File: config.mk
export PLATFORM = asap7
export DESIGN_NAME = uart_rx
export DESIGN_NICKNAME = d
export VERILOG_FILES = /design/src/rtl/uart_pkg.sv /design/src/rtl/uart_rx_filter.sv /design/src/rtl/uart_rx.sv
export SDC_FILE = /design/constraint.sdc
export NUM_CORES = 1
export LEC_CHECK = 0
export BUFFER_PORTS_ARGS = -buffer_cell BUFx2_ASAP7_75t_R
export CORE_MARGIN = 2
export CORE_UTILIZATION = 50
export CORNER = TC
export CTS_BUF_LIST = BUFx8_ASAP7_75t_R
export CTS_CLUSTER_DIAMETER = 15
export DETAILED_ROUTE_END_ITERATION = 12
export GPL_TIMING_DRIVEN = 0
export PLACE_DENSITY = 0.75
export SLEW_MARGIN = 20
export SYNTH_ARGS = -nofsm -noshare
export SYNTH_HDL_FRONTEND = slang
export SYNTH_SLANG_ARGS = --single-unit
File: constraint.sdc
# times in ps, capacitances in fF
create_clock -name clk -period 280 [get_ports clk]
set_input_delay 0 -clock clk [delete_from_list [all_inputs] [get_ports clk]]
set_output_delay 0 -clock clk [all_outputs]
set_load 5 [all_outputs]
File: src/rtl/uart_pkg.sv
// Shared UART definitions: data width, default bit timing, receiver state encoding
// and the majority-vote helper used by the receive filter.
package uart_pkg;

    localparam int UART_DATA_W       = 8;
    localparam int UART_CLKS_PER_BIT = 5208;

    typedef enum logic [2:0] {
        IDLE  = 3'd0,
        START = 3'd1,
        DATA  = 3'd2,
        STOP  = 3'd3,
        BREAK = 3'd4
    } rx_state_t;

    function automatic logic majority3(input logic [2:0] v);
        return (v[0] & v[1]) | (v[0] & v[2]) | (v[1] & v[2]);
    endfunction

endpackage

File: src/rtl/uart_rx_filter.sv
// Front end of the UART receiver: two-flop synchronizer followed by a 3-deep
// vote shift register whose majority gives a glitch-tolerant line value.
module uart_rx_filter
    import uart_pkg::*;
(
    input  logic clk,
    input  logic rst,
    input  logic rx,
    output logic sync_out,
    output logic bit_val
);

    logic       sync1_reg;
    logic       sync2_reg;
    logic [2:0] vote_reg;

    // Everything resets to the idle (high) line level so no false start is seen.
    always_ff @(posedge clk or posedge rst) begin
        if (rst) begin
            sync1_reg   <= 1'b1;
            sync2_reg   <= 1'b1;
            vote_reg[0] <= 1'b1;
        end else begin
            sync1_reg   <= rx;
            sync2_reg   <= sync1_reg;
            vote_reg[0] <= sync2_reg;
        end
    end

    generate
        for (genvar gi = 1; gi < 3; gi++) begin : g_vote
            always_ff @(posedge clk or posedge rst) begin
                if (rst) begin
                    vote_reg[gi] <= 1'b1;
                end else begin
                    vote_reg[gi] <= vote_reg[gi-1];
                end
            end
        end
    endgenerate

    assign sync_out = sync2_reg;
    assign bit_val  = majority3(vote_reg);

endmodule

File: src/rtl/uart_rx.sv
// 8N1 UART receiver: bit-centre sampling FSM, stop-bit check and one-cycle
// valid / frame-error pulses for the local consumer.
module uart_rx
    import uart_pkg::*;
#(
    parameter int CLKS_PER_BIT = UART_CLKS_PER_BIT
) (
    input  logic                   clk,
    input  logic                   rst,
    input  logic                   rx,
    output logic [UART_DATA_W-1:0] rx_data,
    output logic                   rx_valid,
    output logic                   rx_frame_err,
    output logic                   rx_busy
);

    localparam int HALF_BIT = CLKS_PER_BIT / 2;
    localparam int CNT_W    = $clog2(CLKS_PER_BIT);
    localparam logic [CNT_W-1:0] HALF_LAST = CNT_W'(HALF_BIT - 1);
    localparam logic [CNT_W-1:0] BIT_LAST  = CNT_W'(CLKS_PER_BIT - 1);

    logic sync_val;
    logic bit_val;

    rx_state_t              state_reg,   state_next;
    logic [CNT_W-1:0]       cnt_reg,     cnt_next;
    logic [2:0]             bit_idx_reg, bit_idx_next;
    logic [UART_DATA_W-1:0] shift_reg,   shift_next;
    logic [UART_DATA_W-1:0] data_reg,    data_next;
    logic                   valid_reg,   valid_next;
    logic                   err_reg,     err_next;

    uart_rx_filter u_filter (
        .clk      (clk),
        .rst      (rst),
        .rx       (rx),
        .sync_out (sync_val),
        .bit_val  (bit_val)
    );

    always_ff @(posedge clk or posedge rst) begin
        if (rst) begin
            state_reg   <= IDLE;
            cnt_reg     <= '0;
            bit_idx_reg <= '0;
            shift_reg   <= '0;
            data_reg    <= '0;
            valid_reg   <= 1'b0;
            err_reg     <= 1'b0;
        end else begin
            state_reg   <= state_next;
            cnt_reg     <= cnt_next;
            bit_idx_reg <= bit_idx_next;
            shift_reg   <= shift_next;
            data_reg    <= data_next;
            valid_reg   <= valid_next;
            err_reg     <= err_next;
        end
    end

    always_comb begin
        state_next   = state_reg;
        cnt_next     = cnt_reg;
        bit_idx_next = bit_idx_reg;
        shift_next   = shift_reg;
        data_next    = data_reg;
        valid_next   = 1'b0;
        err_next     = 1'b0;

        unique case (state_reg)
            IDLE: begin
                cnt_next = '0;
                if (!sync_val) begin
                    state_next = START;
                end
            end
            START: begin
                // Re-check the start bit at its centre to reject short glitches.
                if (cnt_reg == HALF_LAST) begin
                    cnt_next     = '0;
                    bit_idx_next = '0;
                    state_next   = bit_val ? IDLE : DATA;
                end else begin
                    cnt_next = cnt_reg + 1'b1;
                end
            end
            DATA: begin
                if (cnt_reg == BIT_LAST) begin
                    cnt_next                = '0;
                    shift_next[bit_idx_reg] = bit_val;
                    if (bit_idx_reg == 3'd7) begin
                        state_next = STOP;
                    end else begin
                        bit_idx_next = bit_idx_reg + 1'b1;
                    end
                end else begin
                    cnt_next = cnt_reg + 1'b1;
                end
            end
            STOP: begin
                // Leaving at mid-stop-bit lets a back-to-back start bit be caught.
                if (cnt_reg == BIT_LAST) begin
                    cnt_next  = '0;
                    data_next = shift_reg;
                    if (bit_val) begin
                        valid_next = 1'b1;
                        state_next = IDLE;
                    end else begin
                        err_next   = 1'b1;
                        state_next = BREAK;
                    end
                end else begin
                    cnt_next = cnt_reg + 1'b1;
                end
            end
            BREAK: begin
                cnt_next = '0;
                if (sync_val) begin
                    state_next = IDLE;
                end
            end
            default: begin
                state_next = IDLE;
                cnt_next   = '0;
            end
        endcase
    end

    assign rx_data      = data_reg;
    assign rx_valid     = valid_reg;
    assign rx_frame_err = err_reg;
    assign rx_busy      = (state_reg != IDLE);

endmodule

==> results of run 1 <==
## cells in the mapped netlist (2+ instances only)
cell,number
BUFx3,2
OR5x1,4
XNOR2x2,4
NOR3x1,3
AO21x1,3
AND3x1,12
OR4x1,8
BUFx2,2
NAND2x1,18
OR3x1,17
AND2x4,8
AO31x2,3
OA21x2,10
DFFASRHQNx1,42
OR2x2,5
AND2x2,7
AND5x1,2
INVx1,31
OAI21x1,15
NOR2x1,2
AND4x1,3
OA31x2,2
BUFx6f,2
## final cells by class
class	instances	area, µm²
sequential	42	15.92
tap	58	1.691
clock inverter	2	0.1166
clock buffer	5	0.8748
inverter	31	1.385
timing repair buffer	44	3.849
tie	42	1.837
multi-input combinational	133	14.77
buffer	5	0.5832
fill	343	21.55
## logic make-up (layout without fill, tap and decap cells)
kind of cell,after synthesis,after routing,share of synthesized area
other,1,42,0.001346
AOI/OAI and AO/OA,37,37,0.1445
DFF,42,42,0.4899
xor gates and xnor gates,5,5,0.02467
adders and majority gates,1,1,0.004038
buffers and inverters,37,87,0.06057
and+or+nand+nor,90,90,0.2750
## per-layer routing
layer  track usage  routed length (µm)  up-vias
M7               0                   0        -
M6               0                   0        0
M5        0.008867                   6        0
M4         0.01430                  29       11
M3         0.09982                 290       82
M2         0.09238                 195     1199
M1               -                   -      860
## worst register-to-register path, stage delays in order (launching register included)
cell and delay [ps]:
DFFASRHQNx1 67, OR3x1 37, OR5x2 64, OR4x1 44
BUFx6f 24, OR3x1 32, AND2x4 20
## report_power, final
group	internal [mW]	switching [mW]	total [mW]
registers	0.106	0.000612	0.107
clock network	0.0627	0.0568	0.120
logic	0.00410	0.0101	0.0142
total	0.173	0.0675	0.240
## how the worst min path moves through the flow
stage	depth (start not counted)	end	start
global placement	1	u_filter.sync1_reg	rx
finish	4	u_filter.sync1_reg	rx
global route	4	u_filter.sync1_reg	rx
detailed placement	1	u_filter.sync1_reg	rx
floorplan	0	u_filter.sync1_reg	rx
CTS	4	u_filter.sync1_reg	rx
## repair_timing
action / CTS / global route
setup endpoints to repair: 33 / 33
setup buffers: 15 / 7
hold endpoints to repair: 12 / 0
hold buffers: 7 / 0
resized for setup: 6 / 1
pin swaps: 11 / 4
gates cloned: 0 / 0
## cells in the final DEF (no fill, tap or decap), drive strengths merged
cell type / synthesis / layout
AOI21: 1 / 1
NOR3: 3 / 3
XNOR2: 4 / 4
AND4: 3 / 3
AO31: 3 / 3
BUF: 6 / 54
OA21: 10 / 10
AO21: 3 / 3
OR3: 17 / 17
INV: 31 / 33
TIEHI: 1 / 42
NOR2: 2 / 2
OR4: 8 / 8
AND2: 15 / 15
OA31: 2 / 2
AND3: 12 / 12
AOI22: 1 / 1
OA211: 1 / 1
AO221: 1 / 1
OR2: 5 / 5
DFFASRHQN: 42 / 42
NAND2: 18 / 18
OAI21: 15 / 15
XOR2: 1 / 1
MAJ: 1 / 1
OR5: 5 / 5
AND5: 2 / 2
## through the flow
stage / worst slack (ps) / util / hold slack [ps] / cells
2_1_floorplan: -22.89 / - / -10.38 / 254
3_3_place_gp: -43.89 / 0.5902 / 5.459 / 325
3_5_place_dp: -46.89 / 0.5969 / 5.529 / 327
4_1_cts: -14.95 / 0.6456 / 2.949 / 355
5_1_grt: -16.93 / 0.6556 / 2.827 / 362
6_report: -12.89 / 0.6556 / 3.954 / 362
==> impl_results.md, run 1 <==
- Status: finished, violations left
- Failing checks: negative setup slack
- Slowest-stage cell, CP: DFFASRHQNx1
- RSZ-0062 raised after global routing: true
- Critical Path AT: 336 ps
- WL final: 522 µm
- Fin. Hold Viols: 0
- Die H: 12.06 µm
- Post-synth top area share: 0.4899
- Max Freq: 3414 MHz
- Setup violations, final: 18
- Critical-path maximum fanout: 8
- CTS tree: done
- Ratio of cells with drive above 1 in the final layout: 0.3421
- Clk sink count: 42
- Buffers on Ports: 13
- Total grt overflow: 0
- Gpl congestion: 0.5214
- Worst vdd ir: 2.290 mV
- # IOs: 14
- Die width: 12.06 µm
- DRC: 0
- Clock period minus worst slack: 292.9 ps
- Pins Over Slew Limit: 0
- Reg-to-reg startpoint: cnt_reg[2]
- Max reg flops: 13
- Post-synthesis sequential area ratio: 0.4899
- Design area: 41.03 µm²
- Cell Rows: 29
- Root Driver: BUFx8
- Initial Utilization: 0.5193
- # diodes: 0
- Clock Skews: 2.362 ps
- Top FF cell, synth: DFFASRHQNx1
- H-tree depth: 2
- CP peak stage delay: 67 ps
- Final setup TNS: -129.8 ps
- Worst endpoint required time: 323 ps
- TritonCTS Buffers: 5
- Clock transition at path regs: 16 ps
- Final worst slack: -12.89 ps
- Leakage: 36.01 nW
- Worst setup endpoint: shift_reg[7]
- Post-Synthesis Cells: 213
- Crit path kind: register to register
- Cell mode on critical path: OR3x1
- Distinct cells, synth: 31
- DR pass1 iterations: 2
- Crit. Startpoint: cnt_reg[2]
- Max transition margin: 0.7631
- Synthesis-stage register bit count: 42
- Largest net degree at the start of global routing: 17
- Total number of vias: 2152
- Avg Vias per Cell: 5.945
- Type of element capturing the critical path: register
- Routed len/inst: 1.442 µm
- Period utilisation layout: 1.046
- CP Launch Type: register
- Syn Area/Cell: 0.1526 µm²
- First-pass GRT wire length: 892 µm
- Number of global-route vias before repair: 2006
- Layout net count: 307
- Overall die area: 145.5 µm²
- Post-synth ARST share: 1.000
- Yosys top cell by area: DFFASRHQNx1
- CP top delay family: simple AND/OR/NAND/NOR gates
- Post-detailed-placement half-perimeter wirelength: 376.1 µm
- RR Endpoint: shift_reg[7]
- Design Power: 0.2403 mW
- Max-cap violations: 0
- Worst-Margin Slew: 75.81 ps
- Mapped cell area: 32.50 µm²
- Clock Latency Late Sink: 48 ps
- Core area: 62.58 µm²
- Total power divided by cell area: 5857 nW/µm²
- Crit path cell chain: OR3x1 > OR5x2 > OR4x1 > BUFx6f > OR3x1 > AND2x4
- Layout area overhead: 26.24%
- Worst reg2reg path depth: 6
- Yosys warning count: 1
- Hold Crit Class: primary input to register
- Crit path depth: 6
- Gr usage total: 0.04486
- DRT iter0 DRCs: 71
- Buf/Inv on CP: 1
- Maximum clock insertion buffer count: 2
- Synth area leaders: DFFASRHQNx1 49%, OAI21x1 5.4%, NAND2x1 4.8%, OR3x1 4.6%, INVx1 4.2%
- Placed cell areas: 37.35 µm²
- Post-DRT Antenna Nets: 0
- Register-to-register setup slack: -13 ps
Power figures use the tool's default switching activity.
==> run 2, diff against run 1 <==
--- a/config.mk
+++ b/config.mk
@@ -5,6 +5,7 @@
 export SDC_FILE = /design/constraint.sdc
 export NUM_CORES = 1
 export LEC_CHECK = 0
+export ABC_AREA = 1
 export BUFFER_PORTS_ARGS = -buffer_cell BUFx2_ASAP7_75t_R
 export CORE_MARGIN = 2
 export CORE_UTILIZATION = 50
==> run 2 against run 1 <==
  * The flow now finishes without violations
  * Global-route usage is 0.053 points lower
  * Via count is 4.5% higher
  * Synthesized cell count is 23% higher
  * Cell count is 12% higher
  * Critical path depth stayed put
  * Die area is 9.7% higher
  * First-iteration DRC count is 24% higher
  * Synthesized area is 15% higher
  * Clock power is 8% higher
  * Critical path type unchanged
==> impl_results.md, run 2 <==
- Status: complete, no violations
- Max transition margin: 0.7417
- DP Worst Slack: -10.25 ps
- Worst endpoint required time: 311 ps
- Clock Skews: 2.793 ps
- CP Launch Type: register
- Slowest-stage cell, CP: DFFASRHQNx1
- CP peak stage delay: 83 ps
- Mapped cell area: 37.27 µm²
- Final setup TNS: 0 ps
- Distinct cells, synth: 31
- Routed len/inst: 1.371 µm
- Clock Latency Late Sink: 49 ps
- Seq pwr share: 0.423
- Largest net degree at the start of global routing: 18
- Dpl cells: 379
- WL final: 558 µm
- Crit path kind: register to register
- Root Driver: BUFx8
- Period utilisation layout: 0.9652
- Max-cap violations: 0
- Total power divided by cell area: 5576 nW/µm²
- Post-synth ARST share: 1.000
- Buffers on Ports: 13
- Crit path cell chain: AND2x2 > NAND3x2 > NOR3x2 > OAI21x1 > BUFx6f > AND3x2
- Pint: 0.1757 mW
- Worst reg2reg path depth: 6
- DR pass1 iterations: 2
- Clk sink count: 42
- Hold Crit Class: primary input to register
- Post-cts gate resize count: 0
- Post-Synthesis Cells: 261
- Synth area leaders: DFFASRHQNx1 43%, NAND3x1 6.5%, NAND2x1 6.1%, NOR2x1 6.1%, INVx1 6.0%
- Hold path startpoint: rx
- H-tree depth: 2
- Gpl congestion: 0.5536
- Core area: 71.41 µm²
- Worst-Margin Slew: 82.66 ps
- # IOs: 14
- FILL cells: 392
- Commonest non-fill, non-tap cell in the layout: INVx1
- Clock power frac: 0.518
- Initial Utilization: 0.5218
- Max Freq: 3700 MHz
- First-pass GRT wire length: 957 µm
- Total grt overflow: 0
- Post-detailed-placement half-perimeter wirelength: 424.8 µm
- Final worst slack: 9.739 ps
- RSZ-0062 raised after global routing: false
- Type of element capturing the critical path: register
- CTS tree: done
- Overall die area: 159.6 µm²
- Cell Rows: 31
- Die H: 12.63 µm
- Yosys warning count: 1
- Number of global-route vias before repair: 2101
- Commonest cells after routing, fill and taps aside: 50 x INVx1, 42 x DFFASRHQNx1, 42 x TIEHIx1
- Post-DRT Antenna Nets: 0
- Maximum clock insertion buffer count: 2
- Pins Over Slew Limit: 0
- Clock transition at path regs: 17 ps
- Max reg flops: 13
- Reg-to-reg startpoint: cnt_reg[11]
- Worst vdd ir: 2.931 mV
- Synthesis-stage register bit count: 42
- Register area: 15.92 µm²
- Clock period minus worst slack: 270.3 ps
- Fin. Hold Viols: 0
- Yosys top cell by area: DFFASRHQNx1
- Total number of vias: 2249
- Net Sw Frac: 0.3014
- Hold Path End: u_filter.sync1_reg
- Top FF cell, synth: DFFASRHQNx1
- TritonCTS Buffers: 5
- Setup violations, final: 0
- Gr usage total: 0.04432
- Register-to-register setup slack: 10 ps
- Layout area overhead: 21.05%
- Psw: 0.07580 mW
- Avg Vias per Cell: 5.526
- Critical Path AT: 301 ps
- Most frequent cell after synthesis: INVx1
- Critical-path maximum fanout: 10
- RR Endpoint: cnt_reg[2]
- Post-synthesis sequential area ratio: 0.4272
- Post-synth top area share: 0.4272
- # diodes: 0
- Die width: 12.63 µm
- DRT iter0 DRCs: 88
- Layout net count: 347
- Multi-input gate area in the final layout: 18.09 µm²
- Non-filler cells, final: 407
- Leakage: 37.41 nW
- WHS Path Cells: 4
- Ratio of cells with drive above 1 in the final layout: 0.2783
- DRC: 0
- Synth top cells by count: 51 x INVx1, 42 x DFFASRHQNx1, 26 x NAND2x1, 26 x NOR2x1, 18 x OAI21x1
- Syn Area/Cell: 0.1428 µm²
- Power share of the combinational group: 0.059
run 2: stage by stage:
| stage | cell area (µm²) | hold WS [ps] | util | power (mW) |
|---|---|---|---|---|
| finish | 45.11 | 3.030 | 0.6317 | 0.2515 |
| detailed placement | 42.27 | 5.629 | 0.5919 | 0.1225 |
| global route | 45.11 | 1.730 | 0.6317 | 0.2610 |
| global placement | 41.82 | 5.498 | 0.5855 | 0.1205 |
| CTS | 44.18 | 1.100 | 0.6186 | 0.2532 |
| floorplan | 39.06 | -10.38 | - | 0.1189 |
run 2: repair_timing:
action / CTS / global route
setup buffers: 4 / 10
pin swaps: 1 / 3
setup endpoints to repair: 14 / 16
cloned: 0 / 0
hold buffers: 6 / 0
endpoints found under the hold margin: 26 / 0
run 2: logic make-up after synthesis:
| group | count (synthesis) | share of synthesized area |
|---|---|---|
| buf+inv | 60 | 0.08607 |
| fa+ha+maj | 1 | 0.003521 |
| compound gates | 36 | 0.1045 |
| xor+xnor | 5 | 0.02152 |
| other cells | 1 | 0.001174 |
| simple gates | 116 | 0.3560 |
| flops | 42 | 0.4272 |
run 2: worst max-delay path by stage:
stage | from | to | slack [ps] | depth (start not counted)
3_3_place_gp | cnt_reg[0] | rx_data[4] | -8 | 8
5_1_grt | cnt_reg[11] | cnt_reg[2] | 0.7 | 6
6_report | cnt_reg[11] | cnt_reg[2] | 10 | 6
3_5_place_dp | cnt_reg[0] | rx_data[4] | -10 | 8
4_1_cts | cnt_reg[11] | cnt_reg[2] | 1 | 6
2_1_floorplan | cnt_reg[0] | rx_data[3] | 11 | 8
run 2: layout make-up:
class / count / share of cell area
well taps: 62 / 0.04008
clock inverters: 3 / 0.005495
flip-flops and latches: 42 / 0.3529
repair buffers: 35 / 0.06884
inverters: 54 / 0.05398
tie cells: 42 / 0.04072
plain buffers: 6 / 0.01745
clock buffers: 5 / 0.01939
multi-input cells: 158 / 0.4011
run 2: worst max-delay path, delay by kind of cell (launching register included):
kind	cells	cell delay (ps)
flops	1	83
buf+inv	1	28
compound gates	1	25
simple gates	4	113
run 2: metal layers:
layer / GRT usage / up-vias / wire (µm)
M1: - / 930 / -
M2: 0.1097 / 1250 / 249
M3: 0.08164 / 62 / 265
M4: 0.01520 / 7 / 36
M5: 0.009801 / 0 / 7
M6: 0 / 0 / 0
M7: 0 / - / 0
run 2: power by group through the flow:
| stage | clock network [mW] | registers, mW | logic (mW) |
|---|---|---|---|
| finish | 0.130 | 0.106 | 0.0148 |
| global route | 0.139 | 0.106 | 0.0160 |
| CTS | 0.132 | 0.106 | 0.0148 |
| detailed placement | 0 | 0.109 | 0.0133 |
| global placement | 0 | 0.109 | 0.0113 |
| floorplan | 0 | 0.109 | 0.00978 |
==> run 3, diff against run 2 <==
--- a/config.mk
+++ b/config.mk
@@ -7,14 +7,16 @@
 export LEC_CHECK = 0
 export ABC_AREA = 1
 export BUFFER_PORTS_ARGS = -buffer_cell BUFx2_ASAP7_75t_R
+export CELL_PAD_IN_SITES_DETAIL_PLACEMENT = 1
+export CELL_PAD_IN_SITES_GLOBAL_PLACEMENT = 2
 export CORE_MARGIN = 2
-export CORE_UTILIZATION = 50
+export CORE_UTILIZATION = 39
 export CORNER = TC
 export CTS_BUF_LIST = BUFx8_ASAP7_75t_R
 export CTS_CLUSTER_DIAMETER = 15
 export DETAILED_ROUTE_END_ITERATION = 12
 export GPL_TIMING_DRIVEN = 0
-export PLACE_DENSITY = 0.75
+export PLACE_DENSITY = 0.82
 export SLEW_MARGIN = 20
 export SYNTH_ARGS = -nofsm -noshare
 export SYNTH_HDL_FRONTEND = slang
==> run 3 against run 2 <==
  * Die area increased by 19%
  * Cell count rose by 3.2%
  * Via count is 2.9% higher
  * Clock skew up 0.37 ps
  * Fmax down 0.66%
  * Clock-buffer cell count stayed put
  * Routed wire length grew 14%
  * Hold slack improved by 4.8 ps
  * Largest cell class unchanged
==> impl_results.md, run 3 (same netlist as run 2, synthesis figures left out) <==
- Crit path cell chain: INVx3 > NAND2x2 > NOR2x2 > NAND3x2 > NOR2x2 > BUFx6f > NOR2x1 > AO21x2
- Setup violations, final: 0
- Cell mode on critical path: NOR2x2
- Clock Skews: 3.168 ps
- Max transition margin: 0.6682
- Initial Utilization: 0.4057
- CP top delay family: simple AND/OR/NAND/NOR gates
- Critical-path maximum fanout: 10
- Core area: 91.85 µm²
- Gr usage total: 0.04134
- Layout net count: 352
- # diodes: 0
- CP peak stage delay: 80 ps
- Type of element capturing the critical path: register
- Crit path kind: register to register
- Hold Crit Class: primary input to asynchronous set/reset pin
- Largest net degree at the start of global routing: 23
- Worst vdd ir: 2.093 mV
- Number of global-route vias before repair: 2273
- WL final: 635 µm
- TritonCTS Buffers: 5
- FILL cells: 646
- Max Freq: 3676 MHz
- Ratio of cells with drive above 1 in the final layout: 0.2886
- Root Driver: BUFx8
- Die H: 13.78 µm
- DRC: 0
- Commonest cells after routing, fill and taps aside: 49 x INVx1, 42 x DFFASRHQNx1, 42 x TIEHIx1
- Buffers on Ports: 13
- Critical Path AT: 303 ps
- CP Launch Type: register
- Layout Utilization: 0.4975
- DRT iter0 DRCs: 23
- Max reg flops: 13
- Avg Vias per Cell: 5.510
- CTS tree: done
- Maximum clock insertion buffer count: 2
- Overall die area: 189.8 µm²
- Commonest non-fill, non-tap cell in the layout: INVx1
- Total number of vias: 2314
- Worst endpoint required time: 311 ps
- Die width: 13.78 µm
- Fin. Hold Viols: 0
- Status: complete, no violations
- Gpl congestion: 0.5344
- Pins Over Slew Limit: 0
- Period utilisation layout: 0.9717
- Total power divided by cell area: 5400 nW/µm²
- Post-DRT Antenna Nets: 0
- Leakage: 38.06 nW
- First-pass GRT wire length: 1064 µm
- Layout area overhead: 22.61%
- H-tree depth: 2
- Clock period minus worst slack: 272.1 ps
- Slowest-stage cell, CP: DFFASRHQNx1
- Clk sink count: 42
- Max-cap violations: 0
- Clock Latency Late Sink: 49 ps
- Worst-Margin Slew: 106.2 ps
- Final worst slack: 7.937 ps
- Total grt overflow: 0
- DR pass1 iterations: 3
- Buf/Inv on CP: 2
- RSZ-0062 raised after global routing: true
- Routed len/inst: 1.512 µm
- DP Worst Slack: -11.52 ps
- # IOs: 14
- Post-detailed-placement half-perimeter wirelength: 488.9 µm
- Cell Rows: 35
- Clock transition at path regs: 16 ps
[run 3: cell type report]
| type | instances | area (µm²) | share of cell area |
|---|---|---|---|
| buffer | 6 | 0.7873 | 0.01723 |
| clock buffer | 5 | 0.8748 | 0.01914 |
| clock inverter | 3 | 0.2041 | 0.004467 |
| inverter | 54 | 2.464 | 0.05392 |
| multi-input combinational | 159 | 18.25 | 0.3995 |
| sequential | 42 | 15.92 | 0.3484 |
| tap | 70 | 2.041 | 0.04467 |
| tie | 42 | 1.837 | 0.04020 |
| timing repair buffer | 39 | 3.310 | 0.07243 |
[run 3: where the power goes]
group	internal (mW)	switching, mW
registers	0.106	0.000606
clock network	0.0647	0.0614
logic	0.00343	0.0108
[run 3: worst min-delay path: cells and delay by family]
kind | cells | cell delay [ps]
buffers and inverters | 4 | 91
[run 3: final timing paths]
path | from | end | slack, ps | depth (start not counted)
min reg2reg | u_filter.sync1_reg | u_filter.sync_out | 48 | 1
min in group clk | rx | u_filter.sync1_reg | 19 | 5
max in group asynchronous | rst | u_filter.vote_reg[0] | 185 | 5
min | rst | cnt_reg[1] | 8 | 4
max | cnt_reg[2] | rx_data[4] | 8 | 8
max reg2reg | cnt_reg[2] | rx_data[4] | 8 | 8
[run 3: what timing repair did]
item	in CTS	in global routing
pin swaps	1	3
gates resized for setup	0	2
setup buffers	7	12
hold endpoints to repair	22	1
gates cloned	0	1
hold buffers	5	1
endpoints found under the setup margin	15	13
[run 3: layer usage]
layer	vias to the layer above	track usage	share of wire	routed length, µm
M2	1312	0.09751	0.45	283
M6	0	0	0	0
M3	54	0.08205	0.49	314
M5	0	0.006923	0.0094	6
M1	941	-	-	-
M7	-	0	0	0
M4	7	0.01394	0.049	31
[run 3: per-stage QoR]
stage                     hold WS, ps  total power [mW]  instances  TNS (ps)  instance area, µm²
after global placement          5.470            0.1206        385    -72.13               42.05
after floorplan                -10.38            0.1189        302         0               39.06
after global routing            9.913            0.2571        420   -0.3971               45.69
after CTS                      0.5246            0.2496        406         0               44.38
after detailed placement        5.641            0.1219        386    -91.43               42.33
final                           7.878            0.2468        420         0               45.69
